Note: the PDK is modified. The flow below ran on IHP SG13G2 with a modified .lib file, in which the cells' delays, pin capacitances and power were randomly rescaled. The results are therefore not those of the original IHP SG13G2. The other PDK files (.lef, .gds, wire RC) are unchanged.

`src/rtl/dmem_responder.sv`:
```
// dmem_responder: data-memory load/store responder with programmable wait states (optional DMEM_ALIGN_CHECK_EN misalign fault); ports clk, rst, MemRead, MemWrite, A, WD -> ReadData, Busy, Ready, Fault
module dmem_responder #(
  parameter int WIDTH = 32,
  parameter int DEPTH = 64,
  parameter int WAIT_CYCLES = 2
) (
  input  logic             clk,
  input  logic             rst,
  input  logic             MemRead,
  input  logic             MemWrite,
  input  logic [WIDTH-1:0] A,
  input  logic [WIDTH-1:0] WD,
  output logic [WIDTH-1:0] ReadData,
  output logic             Busy,
  output logic             Ready,
  output logic             Fault
);
  localparam int AW = $clog2(DEPTH);
  typedef enum logic [1:0] {IDLE, BUSY, DONE} state_t;
  state_t state, state_n;
  logic [3:0] cnt;
  logic [AW-1:0] idx_q;
  logic [WIDTH-1:0] wd_q;
  logic wr_q, rd_q, mis_q, req, mis;
  logic [WIDTH-1:0] mem [DEPTH];
  logic unused_a;
  assign req = MemRead | MemWrite;
  assign unused_a = ^{A[WIDTH-1:AW+2], A[1:0]};
`ifdef DMEM_ALIGN_CHECK_EN
  assign mis = |A[1:0];
`else
  assign mis = 1'b0;
`endif
  always_comb begin
    state_n = state == IDLE ? (req ? BUSY : IDLE) :
              state == BUSY ? (cnt == 4'd0 ? DONE : BUSY) : IDLE;
  end
  always_ff @(posedge clk) begin
    if (rst) begin
      state <= IDLE;
      cnt <= 4'd0;
      ReadData <= '0;
      Busy <= 1'b0;
      Ready <= 1'b0;
      Fault <= 1'b0;
      idx_q <= '0;
      wd_q <= '0;
      wr_q <= 1'b0;
      rd_q <= 1'b0;
      mis_q <= 1'b0;
      for (int i = 0; i < DEPTH; i++) mem[i] <= '0;
    end else begin
      state <= state_n;
      Busy <= state_n == BUSY;
      Ready <= state_n == DONE;
      Fault <= state_n == DONE && mis_q;
      if (state == IDLE && req) begin
        cnt <= 4'(WAIT_CYCLES);
        idx_q <= A[AW+1:2];
        wd_q <= WD;
        wr_q <= MemWrite;
        rd_q <= MemRead;
        mis_q <= mis;
      end
      if (state == BUSY) begin
        if (cnt != 4'd0) cnt <= cnt - 4'd1;
        else begin
          if (wr_q && !mis_q) mem[idx_q] <= wd_q;
          // a write-only completion leaves ReadData alone; read+write or misaligned returns 0
          if (rd_q || mis_q) ReadData <= (wr_q || mis_q) ? '0 : mem[idx_q];
        end
      end
    end
  end
endmodule

```
`config.mk`:
```
export PLATFORM = ihp-sg13g2
export DESIGN_NAME = dmem_responder
export DESIGN_NICKNAME = d
export VERILOG_FILES = /design/src/rtl/dmem_responder.sv
export SDC_FILE = /design/constraint.sdc
export NUM_CORES = 2
export LEC_CHECK = 0
export ABC_CLOCK_PERIOD_IN_PS = 1110
export BUFFER_PORTS_ARGS = -buffer_cell sg13g2_buf_2
export CORE_UTILIZATION = 60
export CTS_CLUSTER_SIZE = 6
export DETAILED_ROUTE_END_ITERATION = 8
export LIB_FILES = /design/modified/sg13g2_stdcell_typ_1p20V_25C.lib
export PLACE_DENSITY = 0.79
export SYNTH_ARGS = -nofsm -noshare
export SYNTH_HDL_FRONTEND = slang
export SYNTH_SLANG_ARGS = --single-unit
```
`constraint.sdc`:
```
create_clock -name clk -period 1.11 [get_ports clk]
set_input_delay 0 -clock clk [delete_from_list [all_inputs] [get_ports clk]]
set_output_delay 0 -clock clk [all_outputs]
set_load 0.05 [all_outputs]
```
`ihp-sg13g2_excerpts/config.mk`:
```
# Excerpt of ihp-sg13g2/config.mk
# The design's config.mk overrides what is set with ?=.
export DONT_USE_CELLS += \
sg13g2_lgcp_1 \
sg13g2_sighold \
sg13g2_slgcp_1 \
sg13g2_dfrbp_2
export IO_PLACER_V ?= Metal2
export IO_PLACER_H ?= Metal3
export CORE_MARGIN ?= 17.5
export PLACE_DENSITY ?= 0.65
export MIN_ROUTING_LAYER    ?= Metal2
export MAX_ROUTING_LAYER    ?= Metal5
```
`ihp-sg13g2_excerpts/tech.lef`:
```
# Excerpt of ihp-sg13g2/lef/sg13g2_tech.lef
LAYER Metal1
  TYPE ROUTING ;
  DIRECTION HORIZONTAL ;
  PITCH 0.42 ;
  WIDTH 0.16 ;
END Metal1
LAYER Metal2
  TYPE ROUTING ;
  DIRECTION VERTICAL ;
  PITCH 0.48 ;
  WIDTH 0.20 ;
END Metal2
LAYER Metal3
  TYPE ROUTING ;
  DIRECTION HORIZONTAL ;
  PITCH 0.42 ;
  WIDTH 0.20 ;
END Metal3
LAYER Metal4
  TYPE ROUTING ;
  DIRECTION VERTICAL ;
  PITCH 0.48 ;
  WIDTH 0.20 ;
END Metal4
LAYER Metal5
  TYPE ROUTING ;
  DIRECTION HORIZONTAL ;
  PITCH 0.42 ;
  WIDTH 0.20 ;
END Metal5
# Excerpt of ihp-sg13g2/lef/sg13g2_stdcell.lef
SITE CoreSite
  CLASS CORE ;
  SIZE 0.48 BY 3.78 ;
END CoreSite
```
`ihp-sg13g2_excerpts/setRC.tcl`:
```
# Excerpt of ihp-sg13g2/setRC.tcl
# kohm/um and pF/um, for estimates until the routed wires are extracted.
set_layer_rc -layer Metal2 -resistance 2.53519E-03 -capacitance 1.69121E-04
set_layer_rc -layer Metal3 -resistance 1.54329E-03 -capacitance 1.82832E-04
set_layer_rc -layer Metal4 -resistance 6.31424E-04 -capacitance 1.66454E-04
set_layer_rc -layer Metal5 -resistance 6.84051E-04 -capacitance 8.57431E-05
set_wire_rc -signal -resistance 2.07259E-03 -capacitance 1.73072E-04
set_wire_rc -clock -resistance 2.48603E-03 -capacitance 1.44812E-04
```
`ihp-sg13g2_excerpts/modified/cells.lib`:
```
/* modified .lib (not the original values) */
/* Excerpt of the modified library that the flow read. Cells: for some kinds of gate, the type with
   the most instances after synthesis. Some cells of the worst setup path after layout are included.
   Delay tables are given for some arcs of that path, cut to the rows and columns near its slews and
   loads. Of an arc's conditions, only those that set its delay on the path are kept. Further tables
   are examples, with their first few index points only. Other cells, attributes and tables are
   omitted. */
/* /design/modified/sg13g2_stdcell_typ_1p20V_25C.lib (modified) */
library (sg13g2_stdcell_typ_1p20V_25C) {
  delay_model : table_lookup;
  capacitive_load_unit (1,pf);
  leakage_power_unit : "1pW";
  time_unit : "1ns";
  voltage_unit : "1V";
  nom_voltage : 1.2;
  power_lut_template (POWER_7x7ds1) {
    variable_1 : input_transition_time;
    variable_2 : total_output_net_capacitance;
  }
  lu_table_template (TIMING_DELAY_7x7ds1) {
    variable_1 : input_net_transition;
    variable_2 : total_output_net_capacitance;
  }
  power_lut_template (passive_POWER_7x1ds1) {
    variable_1 : input_transition_time;
  }
  cell (sg13g2_a21oi_1) {
    area : 9.072;
    cell_leakage_power : 100.74;
    pin (Y) {
      direction : "output";
      function : "!((A1*A2)+B1)";
      timing () {
        related_pin : "A1";
        timing_sense : negative_unate;
        timing_type : combinational;
        cell_rise (TIMING_DELAY_7x7ds1) {
          index_1 ("0.0186, 0.0966, 0.174");
          index_2 ("0.001, 0.0234, 0.039");
          values ( \
            "0.0253315, 0.0964996, 0.145117", \
            "0.0392298, 0.114027, 0.162874", \
            "0.0468378, 0.128764, 0.178232" \
          );
        }
      }
    }
    pin (A1) {
      direction : "input";
      capacitance : 0.00277281;
      rise_capacitance : 0.00274705;
      fall_capacitance : 0.00279857;
    }
    pin (A2) {
      direction : "input";
      capacitance : 0.00280553;
      rise_capacitance : 0.00284815;
      fall_capacitance : 0.00276291;
    }
    pin (B1) {
      direction : "input";
      capacitance : 0.00264803;
      rise_capacitance : 0.0027129;
      fall_capacitance : 0.00258317;
    }
  }
  cell (sg13g2_and2_1) {
    area : 9.072;
    cell_leakage_power : 104.584;
    pin (X) {
      direction : "output";
      function : "(A*B)";
      timing () {
        related_pin : "A";
        timing_sense : positive_unate;
        timing_type : combinational;
        cell_rise (TIMING_DELAY_7x7ds1) {
          index_1 ("0.0186, 0.0966, 0.174");
          index_2 ("0.001, 0.0234");
          values ( \
            "0.0444193, 0.0905049", \
            "0.0659864, 0.112724", \
            "0.0801394, 0.127431" \
          );
        }
      }
    }
    pin (A) {
      direction : "input";
      capacitance : 0.00205947;
      rise_capacitance : 0.00206094;
      fall_capacitance : 0.002058;
    }
    pin (B) {
      direction : "input";
      capacitance : 0.00205426;
      rise_capacitance : 0.0020975;
      fall_capacitance : 0.00201102;
    }
  }
  cell (sg13g2_buf_1) {
    area : 7.2576;
    cell_leakage_power : 122.452;
    pin (X) {
      direction : "output";
      function : "A";
    }
    pin (A) {
      direction : "input";
      capacitance : 0.00237656;
      rise_capacitance : 0.00240737;
      fall_capacitance : 0.00234575;
    }
  }
  cell (sg13g2_buf_16) {
    area : 45.36;
    pin (X) {
      direction : "output";
      function : "A";
      timing () {
        related_pin : "A";
        timing_sense : positive_unate;
        timing_type : combinational;
        cell_fall (TIMING_DELAY_7x7ds1) {
          index_1 ("0.0186, 0.0966, 0.174");
          index_2 ("0.001, 0.3744");
          values ( \
            "0.0334551, 0.0686668", \
            "0.0530832, 0.0889806", \
            "0.0661154, 0.103095" \
          );
        }
      }
    }
    pin (A) {
      direction : "input";
      capacitance : 0.0179024;
      rise_capacitance : 0.0182026;
      fall_capacitance : 0.0176022;
    }
  }
  cell (sg13g2_buf_2) {
    area : 9.072;
    pin (X) {
      direction : "output";
      function : "A";
      timing () {
        related_pin : "A";
        timing_sense : positive_unate;
        timing_type : combinational;
        cell_rise (TIMING_DELAY_7x7ds1) {
          index_1 ("0.3294, 0.6408");
          index_2 ("0.001, 0.0468");
          values ( \
            "0.0809798, 0.12175", \
            "0.106497, 0.152507" \
          );
        }
      }
    }
    pin (A) {
      direction : "input";
      capacitance : 0.00275022;
      rise_capacitance : 0.00279615;
      fall_capacitance : 0.0027043;
    }
  }
  cell (sg13g2_dfrbpq_1) {
    area : 48.9888;
    cell_leakage_power : 285.889;
    pin (Q) {
      direction : "output";
      function : "IQ";
    }
    pin (CLK) {
      direction : "input";
      capacitance : 0.00276968;
      rise_capacitance : 0.00296935;
      fall_capacitance : 0.00253673;
      internal_power () {
        rise_power (passive_POWER_7x1ds1) {
          index_1 ("0.0186, 0.0966, 0.174");
          values ( \
            "0.0161283, 0.0155643, 0.0156029" \
          );
        }
      }
    }
    pin (D) {
      direction : "input";
      capacitance : 0.00141962;
      rise_capacitance : 0.00140953;
      fall_capacitance : 0.00142972;
    }
    pin (RESET_B) {
      direction : "input";
      capacitance : 0.00508666;
      rise_capacitance : 0.00509659;
      fall_capacitance : 0.00507838;
    }
    ff (IQ,IQN) {
      clear : "RESET_B'";
      clocked_on : "CLK";
      next_state : "D";
    }
  }
  cell (sg13g2_dfrbpq_2) {
    area : 50.8032;
    pin (Q) {
      direction : "output";
      function : "IQ";
      timing () {
        related_pin : "CLK";
        timing_sense : non_unate;
        timing_type : rising_edge;
        cell_fall (TIMING_DELAY_7x7ds1) {
          index_1 ("0.0186, 0.0966");
          index_2 ("0.001, 0.0468");
          values ( \
            "0.105081, 0.144376", \
            "0.128755, 0.168005" \
          );
        }
      }
    }
    pin (CLK) {
      direction : "input";
      capacitance : 0.00277906;
      rise_capacitance : 0.00297907;
      fall_capacitance : 0.00254571;
    }
    pin (D) {
      direction : "input";
      capacitance : 0.00142328;
      rise_capacitance : 0.00141333;
      fall_capacitance : 0.00143324;
    }
    pin (RESET_B) {
      direction : "input";
      capacitance : 0.00513072;
      rise_capacitance : 0.00514108;
      fall_capacitance : 0.00512209;
    }
    ff (IQ,IQN) {
      clear : "RESET_B'";
      clocked_on : "CLK";
      next_state : "D";
    }
  }
  cell (sg13g2_inv_1) {
    area : 5.4432;
    cell_leakage_power : 35.2818;
    pin (Y) {
      direction : "output";
      function : "!(A)";
      timing () {
        related_pin : "A";
        timing_sense : negative_unate;
        timing_type : combinational;
        cell_rise (TIMING_DELAY_7x7ds1) {
          index_1 ("0.0186, 0.0966");
          index_2 ("0.001, 0.0234, 0.039");
          values ( \
            "0.0113106, 0.0466933, 0.0704754", \
            "0.0219084, 0.0700585, 0.0947881" \
          );
        }
      }
    }
    pin (A) {
      direction : "input";
      capacitance : 0.00283878;
      rise_capacitance : 0.00289001;
      fall_capacitance : 0.00278755;
    }
  }
  cell (sg13g2_mux2_1) {
    area : 18.144;
    cell_leakage_power : 224.168;
    pin (X) {
      direction : "output";
      function : "(!S*A0)+(S*A1)";
      internal_power () {
        related_pin : "S";
        rise_power (POWER_7x7ds1) {
          index_1 ("0.0186, 0.0966, 0.174");
          index_2 ("0.001, 0.0234, 0.039");
          values ( \
            "0.0118906, 0.0123892, 0.0124252", \
            "0.0117709, 0.0122442, 0.0123207", \
            "0.01173, 0.0121106, 0.0121913" \
          );
        }
      }
    }
    pin (A0) {
      direction : "input";
      capacitance : 0.00258591;
      rise_capacitance : 0.0026254;
      fall_capacitance : 0.00254641;
    }
    pin (A1) {
      direction : "input";
      capacitance : 0.00268269;
      rise_capacitance : 0.00272202;
      fall_capacitance : 0.00264336;
    }
    pin (S) {
      direction : "input";
      capacitance : 0.00469679;
      rise_capacitance : 0.00473983;
      fall_capacitance : 0.00465375;
    }
  }
  cell (sg13g2_mux4_1) {
    area : 38.1024;
    pin (X) {
      direction : "output";
      function : "(A0*(!S0*!S1))+(A1*(S0*!S1))+(A2*(!S0*S1))+(A3*(S0*S1))";
      timing () {
        related_pin : "S0";
        timing_sense : negative_unate;
        timing_type : combinational;
        when : "(A2 * !A3 * S1)";
        cell_rise (TIMING_DELAY_7x7ds1) {
          index_1 ("0.0186, 0.0966");
          index_2 ("0.001, 0.0234");
          values ( \
            "0.152928, 0.22307", \
            "0.18538, 0.255805" \
          );
        }
      }
    }
    pin (A0) {
      direction : "input";
      capacitance : 0.00258763;
      rise_capacitance : 0.00262807;
      fall_capacitance : 0.0025472;
    }
    pin (A1) {
      direction : "input";
      capacitance : 0.00256656;
      rise_capacitance : 0.00260451;
      fall_capacitance : 0.00252861;
    }
    pin (A2) {
      direction : "input";
      capacitance : 0.00258638;
      rise_capacitance : 0.0026252;
      fall_capacitance : 0.00254755;
    }
    pin (A3) {
      direction : "input";
      capacitance : 0.00264381;
      rise_capacitance : 0.00268155;
      fall_capacitance : 0.00260606;
    }
    pin (S0) {
      direction : "input";
      capacitance : 0.00767137;
      rise_capacitance : 0.00914251;
      fall_capacitance : 0.00620022;
    }
    pin (S1) {
      direction : "input";
      capacitance : 0.00466679;
      rise_capacitance : 0.00471817;
      fall_capacitance : 0.0046154;
    }
  }
  cell (sg13g2_nand2_1) {
    area : 7.2576;
    cell_leakage_power : 51.9972;
    pin (Y) {
      direction : "output";
      function : "!(A*B)";
    }
    pin (A) {
      direction : "input";
      capacitance : 0.00239532;
      rise_capacitance : 0.00242994;
      fall_capacitance : 0.0023607;
    }
    pin (B) {
      direction : "input";
      capacitance : 0.00247184;
      rise_capacitance : 0.0025697;
      fall_capacitance : 0.00237397;
    }
  }
  cell (sg13g2_nand2b_1) {
    area : 9.072;
    pin (Y) {
      direction : "output";
      function : "!(!A_N*B)";
      timing () {
        related_pin : "A_N";
        timing_sense : positive_unate;
        timing_type : combinational;
        cell_rise (TIMING_DELAY_7x7ds1) {
          index_1 ("0.0186, 0.0966, 0.174");
          index_2 ("0.001, 0.0234");
          values ( \
            "0.0421928, 0.095226", \
            "0.0692073, 0.122703", \
            "0.0862448, 0.14023" \
          );
        }
      }
    }
    pin (A_N) {
      direction : "input";
      capacitance : 0.00186101;
      rise_capacitance : 0.00188584;
      fall_capacitance : 0.00183618;
    }
    pin (B) {
      direction : "input";
      capacitance : 0.00251106;
      rise_capacitance : 0.00260928;
      fall_capacitance : 0.00241284;
    }
  }
  cell (sg13g2_nor2b_1) {
    area : 9.072;
    cell_leakage_power : 109.417;
    pin (Y) {
      direction : "output";
      function : "!(A+!B_N)";
      timing () {
        related_pin : "A";
        timing_sense : negative_unate;
        timing_type : combinational;
        cell_rise (TIMING_DELAY_7x7ds1) {
          index_1 ("0.0186, 0.0966");
          index_2 ("0.001, 0.0234, 0.039");
          values ( \
            "0.0180142, 0.0857249, 0.131711", \
            "0.0297096, 0.103714, 0.149758" \
          );
        }
      }
    }
    pin (A) {
      direction : "input";
      capacitance : 0.00347894;
      rise_capacitance : 0.00356688;
      fall_capacitance : 0.003391;
    }
    pin (B_N) {
      direction : "input";
      capacitance : 0.00269646;
      rise_capacitance : 0.00273239;
      fall_capacitance : 0.00266053;
    }
  }
  cell (sg13g2_o21ai_1) {
    area : 9.072;
    cell_leakage_power : 108.91;
    pin (Y) {
      direction : "output";
      function : "!((A1+A2)*B1)";
      timing () {
        related_pin : "A1";
        timing_sense : negative_unate;
        timing_type : combinational;
        cell_rise (TIMING_DELAY_7x7ds1) {
          index_1 ("0.0186, 0.0966");
          index_2 ("0.001, 0.0234");
          values ( \
            "0.0521364, 0.174429", \
            "0.0743717, 0.199705" \
          );
        }
      }
      timing () {
        related_pin : "A2";
        timing_sense : negative_unate;
        timing_type : combinational;
        cell_rise (TIMING_DELAY_7x7ds1) {
          index_1 ("0.0186, 0.0966");
          index_2 ("0.039, 0.0648");
          values ( \
            "0.252514, 0.390864", \
            "0.280578, 0.419021" \
          );
        }
      }
      internal_power () {
        related_pin : "B1";
        rise_power (POWER_7x7ds1) {
          index_1 ("0.0186, 0.0966, 0.174");
          index_2 ("0.001, 0.0234");
          values ( \
            "0.00226124, 0.00294696", \
            "0.00205646, 0.00263182", \
            "0.00225444, 0.00243867" \
          );
        }
      }
    }
    pin (A1) {
      direction : "input";
      capacitance : 0.00273096;
      rise_capacitance : 0.00280599;
      fall_capacitance : 0.00265593;
    }
    pin (A2) {
      direction : "input";
      capacitance : 0.00270589;
      rise_capacitance : 0.00285731;
      fall_capacitance : 0.00255446;
    }
    pin (B1) {
      direction : "input";
      capacitance : 0.0025998;
      rise_capacitance : 0.00267269;
      fall_capacitance : 0.00252691;
    }
  }
  cell (sg13g2_or2_1) {
    area : 9.072;
    cell_leakage_power : 93.0649;
    pin (X) {
      direction : "output";
      function : "(A+B)";
      timing () {
        related_pin : "A";
        timing_sense : positive_unate;
        timing_type : combinational;
        cell_rise (TIMING_DELAY_7x7ds1) {
          index_1 ("0.0186, 0.0966");
          index_2 ("0.001, 0.0234, 0.039");
          values ( \
            "0.0326927, 0.0709578, 0.0961489", \
            "0.0542476, 0.0928162, 0.118038" \
          );
        }
      }
    }
    pin (A) {
      direction : "input";
      capacitance : 0.00271563;
      rise_capacitance : 0.00270523;
      fall_capacitance : 0.00272601;
    }
    pin (B) {
      direction : "input";
      capacitance : 0.00252683;
      rise_capacitance : 0.00258386;
      fall_capacitance : 0.0024698;
    }
  }
  cell (sg13g2_tiehi) {
    area : 7.2576;
    cell_leakage_power : 44.1302;
    pin (L_HI) {
      direction : "output";
      function : "1";
    }
  }
}
```
# results with the modified .lib
# --- Cells and area after synthesis, for the excerpt's cell types ---
synth_cells_by_type:
  columns: ["cell", "n", "total_area_um2"]
  rows:
  - ["dfrbpq_1", 2132, 104444.1]
  - ["mux2_1", 1134, 20575.3]
  - ["o21ai_1", 1125, 10206.0]
  - ["nand2_1", 1109, 8048.7]
  - ["nor2b_1", 1092, 9906.6]
  - ["nand2b_1", 1090, 9888.5]
  - ["buf_1", 529, 3839.3]
  - ["mux4_1", 515, 19622.7]
  - ["buf_2", 139, 1261.0]
  - ["a21oi_1", 98, 889.1]
  - ["and2_1", 31, 281.2]
  - ["buf_16", 19, 861.8]
  - ["or2_1", 10, 90.7]
  - ["inv_1", 9, 49.0]
  - ["tiehi", 1, 7.3]
  - ["types not in the excerpt (22)", 855, 12709.2]
  - ["all cells", 9888, 202680.5]

# --- Cell delays on the worst setup path of the routed design ---
# With extracted wires. A load is pins plus wire; the timer also models wire resistance, so a delay can differ from the table's value at that load.
layout_path_start:
  path_kind: "reg2reg"
  launch_clock_arrival_ns: 0.2231
layout_arcs:
  columns: ["cell", "arc", "edge_in_out", "input_wire_delay_ns", "input_slew_ns", "fanout", "load_cap_pF", "cell_delay_ns"]
  rows:
  - ["dfrbpq_2", "CLK to Q", "rise to fall", 0.0000, 0.0114, 2, 0.0340, 0.1309]
  - ["buf_16", "A to X", "fall to fall", 0.0007, 0.0409, 7, 0.1271, 0.0456]
  - ["buf_16", "A to X", "fall to fall", 0.0147, 0.0354, 5, 0.0984, 0.0454]
  - ["buf_4", "A to X", "fall to fall", 0.0004, 0.0178, 6, 0.0550, 0.0519]
  - ["mux4_1", "S0 to X", "fall to rise", 0.0016, 0.0298, 1, 0.0066, 0.1750]
  - ["nand2b_1", "A_N to Y", "rise to rise", 0.0001, 0.0411, 1, 0.0061, 0.0622]
  - ["o21ai_1", "B1 to Y", "rise to fall", 0.0001, 0.0377, 1, 0.0036, 0.0369]
  - ["o21ai_1", "A2 to Y", "fall to rise", 0.0000, 0.0329, 1, 0.0417, 0.2710]
  - ["buf_2", "A to X", "rise to rise", 0.0020, 0.3350, 1, 0.0185, 0.0970]
  - ["o21ai_1", "B1 to Y", "rise to fall", 0.0005, 0.0307, 1, 0.0037, 0.0356]
  - ["o21ai_1", "A1 to Y", "fall to rise", 0.0000, 0.0330, 1, 0.0026, 0.0652]
layout_path_end:
  t_arrival_ns: 1.2596
  required_ns: 1.2541
  slack_ns: -0.0056

# results with the modified .lib
==> results.md <==
- Outcome: finished, violations left
- Failing checks: max-fanout violations, negative setup slack
- Max Cap Violations: 0
- Leakage power: 6062 nW
- Share of layout cells above drive strength 1: 0.1091
- Worst R2R Path Depth: 10
- Global-route usage over all layers: 0.1623
- Fmax: 896.4 MHz
- R2R setup slack: -0.006 ns
- PD cells: 1113 mW/mm²
- Area contributors post-synth: dfrbpq_1 52%, mux2_1 10%, mux4_1 9.7%
- Data arrival, critical path: 1.26 ns
- Initial drt markers: 6865
- Largest area contributor in the netlist: dfrbpq_1
- Post-synth top area share: 0.5153
- DRC viols: 0
- Vias: 85512
- CP dominant cell by count: o21ai_1
- Slowest stage cell, crit path: o21ai_1
- Buf/Inv on CP: 4
- Num Clock Sinks: 2132
- Metal3 routed WL: 216000 µm
- Metal2 wire length: 244600 µm
- Final HPWL DP: 372100 µm
- PortBufs: 75
- Routed vias/inst: 6.364
- Final wirelength: 496700 µm
- Final setup fails: 1
- Flop and latch count out of synthesis: 2132
- CTS Buf Count: 429
- Antenna violations before repair: 5
- Die H: 616.2 µm
- Chain of cells forming the critical path: buf_16 > buf_16 > buf_4 > mux4_1 > nand2b_1 > o21ai_1 > o21ai_1 > buf_2 > o21ai_1 > o21ai_1
- Clock power share: 0.385
- Layout Cells excl Fill: 13437
- Hold_sp: WD[0]
- Crit path kind: flip-flop to flip-flop
- Reg clk slew, reported paths: 0.01 ns
- WL per Instance: 36.96 µm
- Post-synthesis sequential area ratio: 0.5153
- Pins over their fanout limit: 2
- Core area: 0.3359 mm²
- Area growth, synth to finish: 21.93%
- Top_reg_cell synth: dfrbpq_1
- 1st-pass router iterations: 6
- Final instance area: 0.2471 mm²
- CTS tree: built
- RSZ-0062 raised after global routing: true
- Worst hold slack: 0.1091 ns
- Switching share of power: 0.1265
- Final ANT Viol Nets: 0
- Final WS setup: -0.005545 ns
- Worst hold path type: input port to flip-flop
- Initial Util: 0.6034
- Critical Path RT: 1.25 ns
- Root buffer cell: buf_16
- Worst setup path end: ReadData[18]
- Crit path capture type: flip-flop
- Avg Cell Area, Syn: 20.50 µm²
- Logic pwr share: 0.057
- Placed Cells: 12849
- Cell family with most CP delay: compound AO/OA/AOI/OAI gates
- Worst IR Drop VDD: 25.32 mV
- Mapped Area: 0.2027 mm²
- Largest stage delay, worst path: 0.27 ns
- Min Tclk post-route: 1.116 ns
- Rel. slew slack: 0.8530
- Clk Latency, worst-skew pair: 0.23 ns
- Flop pwr share: 0.558
- Rows: 153
- Fin. Hold Viols: 0
- YS warnings: 1
- Global-route wire length before repair: 710500 µm
- Final period utilization: 1.005
- Top Ports: 103
- Nets: 13473
- Routed wl Metal4: 34760 µm
- Area after DPL: 0.2238 mm²
- Largest net degree at the start of global routing: 9
- Max FO, Critical Path: 7
- Mapped Cells: 9888
- GPL Wtd Cong: 0.5140
- Internal power: 0.2403 W
- Slew at the pin closest to its max-slew limit: 0.3686 ns
- Fin Clk Skew: 0.01177 ns
- Max-slew violations: 0
- Die X-Extent: 616.2 µm
- P_sw: 0.03481 W
- # H-tree levels: 6
- Reg-to-reg endpoint: ReadData[18]
- Stages on worst setup path: 10
- Count of different cell masters after synthesis: 37
- Tapcells: 0
- Die outline area: 0.3797 mm²
- Vias in the first global route: 84342
- Gr ovfl total: 0
- Clock Path Buffers: 4
- Worst Setup Start Kind: flip-flop
==> stage by stage <==
stage,TNS (ns),util,total power (W),worst slack [ns]
2_1_floorplan,0,-,0.1643,0.2031
4_1_cts,-0.04179,0.7327,0.2737,-0.02946
6_report,-0.005545,0.7357,0.2752,-0.005545
3_3_place_gp,-0.3954,0.6664,0.1684,-0.09984
5_1_grt,-0.4794,0.7357,0.2781,-0.09310
3_5_place_dp,-0.4471,0.6664,0.1686,-0.1056
==> cell families (layout without fill, tap and decap cells) <==
kind of cell / Yosys count / in the layout / synth area share
compound gates: 1326 / 1326 / 0.06089
flops: 2132 / 2132 / 0.5153
buf+inv: 1148 / 2561 / 0.07146
other cells: 2 / 2138 / 0.00007162
simple gates: 3631 / 3631 / 0.1539
mux: 1649 / 1649 / 0.1983
==> metal layers <==
metal / global-route usage / vias up / part of all wire
Metal5: 0.0008362 / - / 0.0026
Metal2: 0.3886 / 40833 / 0.49
Metal3: 0.2564 / 3734 / 0.43
Metal4: 0.01545 / 100 / 0.070
Metal1: - / 40845 / -
==> power by group through the flow <==
stage / Sequential (W) / Combinational (W) / Clock [W]
2_1_floorplan: 0.154 / 0.0106 / 0
3_3_place_gp: 0.154 / 0.0144 / 0
3_5_place_dp: 0.154 / 0.0146 / 0
4_1_cts: 0.153 / 0.0150 / 0.105
5_1_grt: 0.153 / 0.0164 / 0.108
6_report: 0.153 / 0.0157 / 0.106
==> synth_stat cells (79+ instances only) <==
master / number
dfrbpq_1: 2132
mux2_1: 1134
o21ai_1: 1125
nand2_1: 1109
nor2b_1: 1092
nand2b_1: 1090
buf_1: 529
mux4_1: 515
buf_4: 236
buf_8: 213
buf_2: 139
a21oi_1: 98
nand2_2: 93
nor2_1: 79
==> worst min-delay path, stage by stage <==
cell and delay (ns):
dlygate4sd3_1 0.19, buf_2 0.04, nand2_1 0.04, a21oi_1 0.03
==> worst min-delay path by stage <==
stage | to | slack (ns) | depth (start not counted)
final | wd_q[0] | 0.11 | 4
after global routing | wd_q[0] | 0.01 | 4
after CTS | wd_q[0] | 0.001 | 4
after detailed placement | wd_q[18] | 0.1 | 3
after global placement | wd_q[30] | 0.1 | 3
after floorplan | wd_q[30] | 0.06 | 2
==> cell usage in the layout (no fill, tap or decap), types with 3 or more instances in the layout <==
cell and count:
tiehi 2132, dfrbpq_1 2131, buf_1 1143, mux2_1 1128, o21ai_1 1125, nand2_1 1102, nor2b_1 1091, nand2b_1 1090
mux4_1 515, buf_16 479, buf_2 428, buf_8 220, buf_4 198, nand2_2 100, a21oi_1 92, dlygate4sd3_1 80
nor2_1 78, a22oi_1 66, nand3_1 44, a221oi_1 33, and2_1 31, nor3_1 28, nand4_1 13, nor4_1 10
or2_1 9, inv_1 8, nor3_2 7, nor4_2 6, a21oi_2 6, mux2_2 6, antennanp 5, nand3b_1 5
a21o_1 4, and3_1 4, nand2b_2 3, inv_2 3, nor2_2 3
==> layout make-up <==
type | count | area [µm²]
sequential | 2132 | 104400
clock buffer | 457 | 20730
timing repair buffer | 2091 | 22550
antenna | 5 | 27.22
clock inverter | 1 | 10.89
tie | 2133 | 15480
inverter | 12 | 76.20
fill | 12872 | 88760
multi-input combinational | 6606 | 83820
==> state kept, by name, summed over array words and instances (netlist names), named ones only <==
name      count
wd_q         32
mem        2048
state         1
rd_q          1
wr_q          1
ReadData     32
Ready         1
idx_q         6
cnt           4
==> repair_timing <==
item / CTS / global route
pin swaps: 12 / 46
setup buffers: 6 / 43
resized for setup: 26 / 88
hold endpoints to repair: 60 / 0
endpoints found under the setup margin: 11 / 117
hold buffers: 80 / 0
(Power assumes the default switching activity.)
